[src/rtl/pc_sequencer.sv]
// Fetch-stage program counter: sequential advance on the fetch handshake, with
// redirect, trap entry, misaligned-target trapping and debug halt/resume.
module pc_sequencer #(
  parameter int unsigned     XLEN         = 32,
  parameter logic [XLEN-1:0] RESET_VECTOR = 32'h0000_0000,
  parameter logic [XLEN-1:0] TRAP_VECTOR  = 32'h0000_0100,
  parameter int unsigned     ILEN_BYTES   = 4
) (
  input  logic            clk,
  input  logic            rst,
  input  logic            stall,
  input  logic            redirect_valid,
  input  logic [XLEN-1:0] redirect_pc,
  input  logic            trap_req,
  input  logic            halt_req,
  input  logic            resume,
  input  logic            if_ready,
  output logic [XLEN-1:0] pc,
  output logic [XLEN-1:0] pc_plus,
  output logic            if_valid,
  output logic            misalign_err,
  output logic [XLEN-1:0] bad_target,
  output logic            halted
);

  typedef enum logic [1:0] {
    ST_BOOT = 2'd0,
    ST_RUN  = 2'd1,
    ST_HALT = 2'd2
  } state_t;

  localparam logic [XLEN-1:0] ILEN_MASK = XLEN'(ILEN_BYTES - 1);
  localparam logic [XLEN-1:0] ILEN_INC  = XLEN'(ILEN_BYTES);

  state_t          state_q;
  logic [XLEN-1:0] pc_q;
  logic [XLEN-1:0] bad_target_q;
  logic            if_valid_q;
  logic            misalign_err_q;
  logic            halted_q;
  logic            target_misaligned_s;

  // Sequential increment wraps naturally at the top of the address space.
  assign pc_plus             = pc_q + ILEN_INC;
  assign target_misaligned_s = (redirect_pc & ILEN_MASK) != {XLEN{1'b0}};

  // Sequencer state, PC and all registered status outputs.
  always_ff @(posedge clk) begin
    if (!rst) begin
      state_q        <= ST_BOOT;
      pc_q           <= RESET_VECTOR;
      bad_target_q   <= {XLEN{1'b0}};
      if_valid_q     <= 1'b0;
      misalign_err_q <= 1'b0;
      halted_q       <= 1'b0;
    end else begin
      misalign_err_q <= 1'b0;
      case (state_q)
        ST_BOOT: begin
          state_q    <= ST_RUN;
          if_valid_q <= 1'b1;
        end
        ST_RUN: begin
          if (trap_req) begin
            pc_q <= TRAP_VECTOR;
          end else if (redirect_valid && !target_misaligned_s) begin
            pc_q <= redirect_pc;
          end else if (redirect_valid) begin
            pc_q           <= TRAP_VECTOR;
            misalign_err_q <= 1'b1;
            bad_target_q   <= redirect_pc;
          end else if (halt_req) begin
            state_q    <= ST_HALT;
            if_valid_q <= 1'b0;
            halted_q   <= 1'b1;
          end else if (stall) begin
            pc_q <= pc_q;
          end else if (if_valid_q && if_ready) begin
            pc_q <= pc_plus;
          end else begin
            pc_q <= pc_q;
          end
        end
        ST_HALT: begin
          // A trap always leaves HALT; a redirect retargets but only resume restarts fetch.
          if (trap_req) begin
            pc_q       <= TRAP_VECTOR;
            state_q    <= ST_RUN;
            if_valid_q <= 1'b1;
            halted_q   <= 1'b0;
          end else begin
            if (redirect_valid && !target_misaligned_s) begin
              pc_q <= redirect_pc;
            end else if (redirect_valid) begin
              pc_q           <= TRAP_VECTOR;
              misalign_err_q <= 1'b1;
              bad_target_q   <= redirect_pc;
            end else begin
              pc_q <= pc_q;
            end
            if (resume) begin
              state_q    <= ST_RUN;
              if_valid_q <= 1'b1;
              halted_q   <= 1'b0;
            end else begin
              state_q <= ST_HALT;
            end
          end
        end
        default: begin
          state_q    <= ST_BOOT;
          pc_q       <= RESET_VECTOR;
          if_valid_q <= 1'b0;
          halted_q   <= 1'b0;
        end
      endcase
    end
  end

  assign pc           = pc_q;
  assign if_valid     = if_valid_q;
  assign misalign_err = misalign_err_q;
  assign bad_target   = bad_target_q;
  assign halted       = halted_q;

endmodule
[config.mk]
export PLATFORM = asap7
export DESIGN_NAME = pc_sequencer
export DESIGN_NICKNAME = d
export VERILOG_FILES = /design/src/rtl/pc_sequencer.sv
export SDC_FILE = /design/constraint.sdc
export NUM_CORES = 1
export LEC_CHECK = 0
export ABC_CLOCK_PERIOD_IN_PS = 340
export BUFFER_PORTS_ARGS = -buffer_cell BUFx4_ASAP7_75t_R
export CAP_MARGIN = 20
export CORE_AREA = 2.5 2.5 12.9 13.1
export CORNER = TC
export DETAILED_ROUTE_END_ITERATION = 16
export DIE_AREA = 0 0 15.4 15.6
export GPL_TIMING_DRIVEN = 0
export PLACE_DENSITY = 0.85
export SLEW_MARGIN = 40
export SYNTH_ARGS = -nofsm -noshare
export SYNTH_HDL_FRONTEND = slang
export SYNTH_SLANG_ARGS = --single-unit
[constraint.sdc]
# times in ps, capacitances in fF
create_clock -name clk -period 340 [get_ports clk]
set_input_delay 17 -clock clk [delete_from_list [all_inputs] [get_ports clk]]
set_output_delay 17 -clock clk [all_outputs]
set_load 0.5 [all_outputs]
==> impl_results.md, run 1 <==
* PwrDens at 7470 nW/um^2
* Yosys reg bits at 67
* CTS Buf Count at 9
* Post-Syn Instances at 446
* Row Count at 38
* Avg Cell Area, Syn at 0.1234 sq um
* Area share of fa/ha/maj cells after synthesis at 0%
* Slew Viols, Final at 0
* Peak VDD IR at 0.003686 V
* Die Area at 240.2 sq um
* Largest family of logic cells by synthesized area: compound AO/OA/AOI/OAI gates
* Hold_sp: redirect_pc[30]
* Setup TNS at -121.5 ps
* Number of cells after detailed placement at 658
* Grt ovf at 0
* WL final at 1855 um
* Setup violators final at 20
* Worst endpoint required time at 323 ps
* Routed Antenna Nets at 0
* CTS max path bufs at 2
* Worst Max-Slew Pin Slew at 68.99 ps
* Storage cell area at 19.57 sq um
* Initial Utilization at 52.01%
* CP Class: reg -> out
* All-Layer GR Usage at 8.837%
* Area Growth Syn to Fin at 47.26%
* Total power draw at 0.0006054 W
* Fillers at 489
* Min-Delay Endpoint: bad_target[30]
* Unrepaired setup endpoints after global routing: yes
* Crit path launch type: register
* Fin cells at 764
* Delay of the slowest critical-path stage at 65 ps
* Outcome: finished with violations
* Chip height at 15.60 um
* Nets at 723
* Worst flop-to-flop path startpoint: state_q[1]
* Crit-path slowest cell: OR5x2
* Clock sink count at 67
* Post-Syn Area at 55.04 sq um
* Synth unique cells at 31
* Ant. Diodes at 0
* Post-synthesis sequential area ratio at 35.50%
* I/O pin total at 139
* Die width at 15.40 um
* Critical Path End Type: output pin
* Buf+Inv Stages, Crit Path at 2
* Synth top area share at 35.50%
* Final period utilization at 103.5%
* Yosys warns at 1
* Skew final at 6.642 ps
* Post-synthesis compound-gate area fraction at 29.11%
* Hold WC Path Type: in -> reg
* Vias at 5388
* Relative slew slack at 78.44%
* Final WS setup at -11.92 ps
* Critical Path AT at 335 ps
* Reg2reg path depth at 8
* DR pass1 iterations at 4
* Final HPWL DP at 1346 um
* Worst-Skew Late Latency at 65 ps
* FF-to-FF setup slack at 9 ps
* Drt drc at 0
* Clock transition at path regs at 36 ps
* Vias in the first global route at 4879
* LEAKAGE at 89.82 nW
* Simple-Gate Fraction of Synth Area at 18.99%
* RR Endpoint: bad_target[19]
* Number of port buffers at 133
* Area of the multi-input gates at 30.21 sq um
* Post-synthesis xor/xnor area fraction at 5.934%
* Routability Congestion at 0.5729
* Period minus WS final at 351.9 ps
* CTS H-tree depth at 3
* Largest net degree at the start of global routing at 11
* Crit path max-delay family: simple AND/OR/NAND/NOR gates
* Fraction of layout cells with a size suffix above 1 at 58.58%
* CTS tree: done
* Crit-path cells: OR5x2, OR3x2, BUFx6f, OR3x1, AOI21x1, BUFx4f
* Root buffer cell: BUFx2
* First-pass GRT wire length at 2720 um
* Max Cap Viol at 0
* Top area cells in the synthesized netlist: DFFHQNx1 35%, OA211x2 10%, INVx1 5.7%, NAND2x1 5.1%, OA21x2 5.0%
* Via density at 7.052
* Area of the core at 105.8 sq um
* Failing checks: setup timing
* Area leader, netlist: DFFHQNx1
* Hold depth at 3
* FMAX at 2842 MHz
* CP Max Fanout at 5
* Routed length per placed instance at 2.428 um
* Initial DRC Count at 108
* Hold Vio Cnt, Final at 0
cells in the final DEF (no fill, tap or decap), types with 7 or more instances in the layout:
master	instances
OR3x1	13
BUFx4	119
XNOR2x2	14
AO221x1	12
BUFx6f	18
OR4x1	14
NAND2x1	32
DFFHQNx1	65
OA211x2	47
OAI21x1	9
AND2x2	20
BUFx4f	7
OA21x2	27
AO21x1	16
BUFx3	33
AO32x1	17
INVx1	72
BUFx2	94
OR2x2	7
flip-flops by register name, summed over array words and instances, names as in the netlist:
name          flops
misalign_err      1
halted            1
if_valid          1
bad_target       32
pc               30
state_q           2
worst max-delay path by stage:
stage / start / endpoint / cells after the start
CTS: pc[2] / pc_plus[14] / 6
floorplan: pc[8] / pc[31] / 7
detailed placement: pc[8] / pc[31] / 7
global placement: pc[8] / pc[31] / 7
finish: pc[3] / pc_plus[29] / 6
global route: pc[6] / pc_plus[29] / 6
area by class of cell:
class | count | area share (%)
plain buffers | 33 | 3.436
clock buffers | 16 | 1.871
inverters | 72 | 3.886
multi-input cells | 272 | 37.27
flip-flops and latches | 67 | 24.14
well taps | 76 | 2.734
tie cells | 4 | 0.2159
repair buffers | 224 | 26.44
layer usage:
layer	wire, um	vias to the layer above	GRT usage [%]
M5	128	0	3.541
M7	0	-	0
M3	856	485	17.48
M4	283	100	4.794
M2	586	2785	17.34
M1	-	2018	-
M6	0	0	0
kinds of logic (layout without fill, tap and decap cells):
logic type / after synthesis / after routing
DFF: 67 / 67
buffers and inverters: 106 / 345
AOI/OAI and AO/OA: 139 / 139
other: 1 / 4
xor gates and xnor gates: 20 / 20
and+or+nand+nor: 113 / 113
tightest hold or removal path, cell delays in order:
cell and delay, ps:
BUFx2 15, BUFx4 25, OA211x2 31
metrics by stage:
stage	cell area (sq um)	util, %	hold slack, ps	worst slack, ps
after floorplan	55.17	-	36.14	27.86
after global placement	70.96	67.06	61.03	3.767
after detailed placement	70.96	67.06	61.22	2.127
after CTS	79.75	75.37	0.7729	-12.46
after global routing	81.05	76.59	-0.9934	-24.72
final	81.05	76.59	4.088	-11.92
synthesized netlist by cell type (all sizes together):
| library cell | number |
|---|---|
| AND2 | 20 |
| AND3 | 3 |
| AND4 | 3 |
| AO21 | 16 |
| AO22 | 1 |
| AO221 | 12 |
| AO32 | 17 |
| AOI21 | 6 |
| AOI211 | 2 |
| AOI221 | 1 |
| BUF | 34 |
| DFFHQN | 67 |
| INV | 72 |
| NAND2 | 32 |
| NOR2 | 11 |
| NOR3 | 2 |
| OA21 | 27 |
| OA211 | 47 |
| OA31 | 1 |
| OAI21 | 9 |
| OR2 | 7 |
| OR3 | 15 |
| OR4 | 15 |
| OR5 | 5 |
| TIELO | 1 |
| XNOR2 | 18 |
| XOR2 | 2 |
report_power, final:
group / total (W) / internal (W) / switching (W) / leakage [nW]
combinational: 0.000181 / 0.000108 / 0.0000729 / 73.1
sequential: 0.000270 / 0.000257 / 0.0000133 / 15.0
clock: 0.000154 / 0.0000701 / 0.0000839 / 1.71
total: 0.000605 / 0.000435 / 0.000170 / 89.8
what timing repair did:
| action | CTS | global route |
|---|---|---|
| setup buffers | 26 | 7 |
| gates cloned | 1 | 0 |
| hold buffers | 49 | 8 |
| pin swaps | 21 | 10 |
| endpoints found under the hold margin | 46 | 11 |
| gates resized for setup | 48 | 6 |
| endpoints found under the setup margin | 21 | 35 |
Power figures use the tool's default switching activity.
==> inputs of run 2 (changes only) <==
--- a/config.mk
+++ b/config.mk
@@ -5,13 +5,14 @@
 export SDC_FILE = /design/constraint.sdc
 export NUM_CORES = 1
 export LEC_CHECK = 0
+export ABC_AREA = 1
 export ABC_CLOCK_PERIOD_IN_PS = 340
 export BUFFER_PORTS_ARGS = -buffer_cell BUFx4_ASAP7_75t_R
 export CAP_MARGIN = 20
-export CORE_AREA = 2.5 2.5 12.9 13.1
+export CORE_AREA = 2.5 2.5 13.7 13.9
 export CORNER = TC
 export DETAILED_ROUTE_END_ITERATION = 16
-export DIE_AREA = 0 0 15.4 15.6
+export DIE_AREA = 0 0 16.2 16.4
 export GPL_TIMING_DRIVEN = 0
 export PLACE_DENSITY = 0.85
 export SLEW_MARGIN = 40
==> impl_results.md, run 2 <==
* All-Layer GR Usage at 8.736%
* Root buffer cell: BUFx4
* Skew final at 3.889 ps
* CP Max Fanout at 6
* Worst endpoint required time at 323 ps
* CTS H-tree depth at 3
* Via density at 6.381
* Peak VDD IR at 0.007808 V
* Top area cells in the synthesized netlist: DFFHQNx1 29%, AOI21x1 13%, OA21x2 10%, NAND2x1 7.4%, INVx1 7.0%
* PwrDens at 8169 nW/um^2
* Setup violators final at 0
* Vias at 5858
* Post-synthesis sequential area ratio at 29.41%
* First-pass GRT wire length at 2952 um
* Delay of the slowest critical-path stage at 66 ps
* Outcome: complete, no violations
* Max reg flops at 32
* Worst Max-Slew Pin Slew at 71.86 ps
* Crit path launch type: register
* Clock transition at path regs at 24 ps
* Grt M4 use at 5.632%
* Die Area at 265.7 sq um
* Dominant synthesized flop cell: DFFHQNx1
* Critical Path AT at 316 ps
* CTS max path bufs at 2
* GR Layer Usage M2 at 16.40%
* Asr flop ratio synth at 0%
* Initial DRC Count at 96
* Slew Viols, Final at 0
* Ant. Diodes at 0
* FMAX at 2999 MHz
* Post-Syn Instances at 577
* Row Count at 41
* Number of port buffers at 133
* Area Growth Syn to Fin at 42.45%
* Final HPWL DP at 1561 um
* Area of the core at 123.1 sq um
* Yosys warns at 1
* CTS Buf Count at 9
* Most frequent cells in the layout: 141 x BUFx4, 104 x INVx1, 82 x BUFx2
* Unrepaired setup endpoints after global routing: yes
* Chip height at 16.40 um
* Worst-Skew Late Latency at 64 ps
* Period minus WS final at 333.4 ps
* Die width at 16.20 um
* Max Cap Viol at 0
* M3 GRT Util at 17.78%
* DR pass1 iterations at 4
* CTS tree: done
* Yosys reg bits at 67
* Clock sink count at 67
* Routed Antenna Nets at 0
* Post-Syn Area at 66.43 sq um
* Crit-path cells: NOR2x2, NAND2x2, NOR2x2, AND2x2, NAND2x1, AND2x2, BUFx4
* Fraction of layout cells with a size suffix above 1 at 52.87%
* FF-to-FF setup slack at 63 ps
* Final period utilization at 98.06%
* Hold WC Path Type: in -> reg
* Post-Place Worst Slack at 39.75 ps
* LEAKAGE at 95.97 nW
* Routed length per placed instance at 2.210 um
* Hold Vio Cnt, Final at 0
* CP Class: reg -> out
* Commonest non-fill, non-tap cell in the layout: BUFx4
* Synth top cells by count: 107 x INVx1, 75 x AOI21x1, 68 x OA21x2
* Area leader, netlist: DFFHQNx1
* Relative slew slack at 77.54%
* GRT Max-Usage Layer: M3
* Avg Cell Area, Syn at 0.1151 sq um
* Final WS setup at 6.584 ps
* Nets at 871
* Vias in the first global route at 5537
* WL final at 2029 um
* Most common cell in the netlist: INVx1
* Synth unique cells at 29
* Critical Path End Type: output pin
* Synth top area share at 29.41%
* Largest net degree at the start of global routing at 14
* Initial Utilization at 53.94%
* I/O pin total at 139
* Crit-path slowest cell: DFFHQNx1
* Grt ovf at 0
* Routability Congestion at 0.5558
* Drt drc at 0
* Setup TNS at 0 ps
==> run 2: cell types whose count changed after synthesis, moves of 24 or more <==
cell     delta
AOI21x1    +69
OA21x2     +41
NAND2x1    +24
INVx1      +35
NOR2x1     +37
OA211x2    -46
==> run 2: stage by stage <==
step / area, sq um / hold WS, ps / instances / utilization (%) / total power (W)
after floorplan: 66.56 / 25.70 / 580 / - / 0.0004232
after global placement: 82.52 / 52.61 / 795 / 67.01 / 0.0005088
after detailed placement: 82.52 / 53.20 / 795 / 67.01 / 0.0005115
after CTS: 91.49 / 0.02165 / 884 / 74.30 / 0.0007627
after global routing: 94.62 / 0.4214 / 918 / 76.84 / 0.0007930
final: 94.62 / 2.663 / 918 / 76.84 / 0.0007730
==> run 2: per-layer routing <==
metal / up-vias / wire, um
M4: 79 / 296
M6: 0 / 0
M5: 0 / 95
M3: 397 / 978
M7: - / 0
M1: 2309 / -
M2: 3073 / 658
==> run 2: area by class of cell <==
class | instances | area [sq um]
buffer | 33 | 2.887
tap | 82 | 2.391
tie | 4 | 0.1750
timing repair buffer | 240 | 22.06
multi-input combinational | 366 | 39.70
clock buffer | 13 | 2.304
clock inverter | 3 | 0.5395
sequential | 67 | 19.67
fill | 569 | 28.52
inverter | 110 | 4.899
==> run 2: what timing repair did <==
| item | CTS | global route |
|---|---|---|
| endpoints found under the hold margin | 54 | 8 |
| setup buffers | 15 | 27 |
| hold buffers | 58 | 7 |
| pin swaps | 3 | 23 |
| resized for setup | 16 | 8 |
| setup endpoints to repair | 18 | 12 |
==> run 2: logic make-up after synthesis <==
family / share of synthesized area [%]
AOI/OAI and AO/OA: 29.74
and+or+nand+nor: 25.75
buffers and inverters: 11.63
other: 0.06585
xor gates and xnor gates: 3.402
DFF: 29.41
==> run 2: path summary, 6_finish.rpt <==
| path | end | start | cells after the start |
|---|---|---|---|
| setup reg to reg | bad_target[3] | state_q[0] | 8 |
| hold / removal | bad_target[25] | redirect_pc[25] | 3 |
| hold reg to reg | halted | halted | 2 |
| setup / recovery | pc_plus[29] | pc[3] | 7 |
==> run 2: where the power goes <==
group | switching [W] | leakage [nW] | total (W) | internal [W]
Sequential | 0.0000183 | 15.4 | 0.000280 | 0.000262
Clock | 0.0000999 | 3.71 | 0.000244 | 0.000144
Combinational | 0.000114 | 76.8 | 0.000249 | 0.000135
Total | 0.000232 | 96.0 | 0.000773 | 0.000541
==> run 2: critical path: cells and delay by family, from the launching register on <==
kind / cells / cell delay, ps
and+or+nand+nor: 6 / 162
buffers and inverters: 1 / 22
DFF: 1 / 66
==> inputs of run 3 (changes only) <==
--- a/config.mk
+++ b/config.mk
@@ -13,7 +13,6 @@
 export CORNER = TC
 export DETAILED_ROUTE_END_ITERATION = 16
 export DIE_AREA = 0 0 16.2 16.4
-export GPL_TIMING_DRIVEN = 0
 export PLACE_DENSITY = 0.85
 export SLEW_MARGIN = 40
 export SYNTH_ARGS = -nofsm -noshare
==> impl_results.md, run 3 (same netlist as run 2, synthesis figures left out) <==
* Total power draw at 0.0007754 W
* Period minus WS final at 339.3 ps
* I/O pin total at 139
* CP Class: reg -> out
* All-Layer GR Usage at 8.683%
* DRT M2 WL at 634 um
* Skew final at 4.114 ps
* LEAKAGE at 95.80 nW
* WL final at 2013 um
* Critical Path End Type: output pin
* Outcome: complete, no violations
* Crit path launch type: register
* Detail Route M4 WL at 285 um
* Vias in the first global route at 5564
* Peak VDD IR at 0.006719 V
* Most frequent cells in the layout: 134 x BUFx4, 104 x INVx1, 75 x AOI21x1
* Crit path max-delay family: simple AND/OR/NAND/NOR gates
* Fin cells at 902
* Commonest non-fill, non-tap cell in the layout: BUFx4
* Crit-path cells: NOR2x2, NAND2x2, NOR2x2, NAND2x2, BUFx3, XOR2x2, BUFx6f
* Final hold slack at 4.825 ps
* Worst Max-Slew Pin Slew at 141.1 ps
* Die Area at 265.7 sq um
* DR pass1 iterations at 4
* Final period utilization at 99.78%
* Relative slew slack at 55.89%
* FMAX at 2948 MHz
* Largest net degree at the start of global routing at 59
* Buf+Inv Stages, Crit Path at 2
* Hold WC Path Type: in -> reg
* Die width at 16.20 um
* Max reg flops at 32
* Initial Utilization at 53.94%
* Via density at 6.492
* Routed length per placed instance at 2.232 um
* Drt drc at 0
* Setup violators final at 0
* Slew Viols, Final at 0
* Area of the core at 123.1 sq um
* Number of cells after detailed placement at 768
* Fillers at 534
* Number of port buffers at 134
* Chip height at 16.40 um
* Top routing layer used: M5
* Clock sink count at 67
* Clock transition at path regs at 23 ps
* Delay of the slowest critical-path stage at 69 ps
* CTS H-tree depth at 3
* DR WL M3 at 992 um
* Max Cap Viol at 0
* CTS Buf Count at 9
* First-pass GRT wire length at 2912 um
* Root buffer cell: BUFx4
* CTS tree: done
* Routed Antenna Nets at 0
* Ant. Diodes at 0
* Grt ovf at 0
* Critical Path AT at 322 ps
* PwrDens at 8245 nW/um^2
* Crit-path slowest cell: DFFHQNx1
* Hold Vio Cnt, Final at 0
* Row Count at 41
* Unrepaired setup endpoints after global routing: yes
* Worst endpoint required time at 323 ps
* Vias at 5856
* Fraction of layout cells with a size suffix above 1 at 52.80%
* Worst-Skew Late Latency at 64 ps
* Nets at 856
* Initial DRC Count at 102
* CP Max Fanout at 6
* Routability Congestion at 0.5650
* CTS max path bufs at 2
* Area Growth Syn to Fin at 41.57%
* Final HPWL DP at 1461 um
[run 3: final cells by class]
type / instances / area, sq um / share of cell area (%)
Multi-Input combinational cell: 366 / 40.17 / 42.71
Timing Repair Buffer: 258 / 24.06 / 25.58
Sequential cell: 67 / 19.71 / 20.96
Inverter: 110 / 4.913 / 5.225
Clock buffer: 15 / 2.624 / 2.791
Tap cell: 82 / 2.391 / 2.543
Tie cell: 4 / 0.1750 / 0.1860
[run 3: worst reg2reg max path, stage delays in order, from the launching register on]
cell and delay (ps):
DFFHQNx1 70, INVx1 31, NOR2x1 23, NAND2x1 27, OAI21x1 14, BUFx10 35, AOI21x1 57, INVx1 17
AOI21x1 15
[run 3: layer usage]
metal  GRT usage (%)  up-vias
M1                 -     2278
M7                 0        -
M6                 0        0
M3             18.11      425
M5             3.363        0
M4             5.412       89
M2             15.52     3064
[run 3: path summary, 6_finish.rpt]
kind / slack, ps / to / startpoint / cells after the start
setup reg to reg: 37 / pc[17] / state_q[1] / 8
hold / removal: 5 / halted / halt_req / 4
setup / recovery: 0.7 / pc_plus[12] / pc[3] / 7
hold reg to reg: 68 / halted / halted / 2
[run 3: repair_timing]
item / in CTS / in global routing
hold buffers: 65 / 2
endpoints found under the hold margin: 54 / 2
gates cloned: 0 / 0
setup buffers: 25 / 28
pin swaps: 9 / 26
endpoints found under the setup margin: 18 / 16
resized for setup: 19 / 28
[run 3: metrics by stage]
stage	setup TNS [ps]	cell area, sq um	setup slack, ps	util, %
2_1_floorplan	0	66.56	80.97	-
3_3_place_gp	0	80.44	44.35	65.32
3_5_place_dp	0	80.44	40.31	65.32
4_1_cts	-0.6058	90.48	-0.6058	73.48
5_1_grt	-110.0	94.04	-13.65	76.37
6_report	0	94.04	0.7483	76.37
[run 3: where the power goes]
group / switching, W / internal, W / total, W / leakage (nW)
logic: 0.000110 / 0.000135 / 0.000245 / 76.5
clock network: 0.0000906 / 0.000155 / 0.000246 / 3.73
registers: 0.0000221 / 0.000263 / 0.000285 / 15.6
total: 0.000222 / 0.000553 / 0.000775 / 95.8
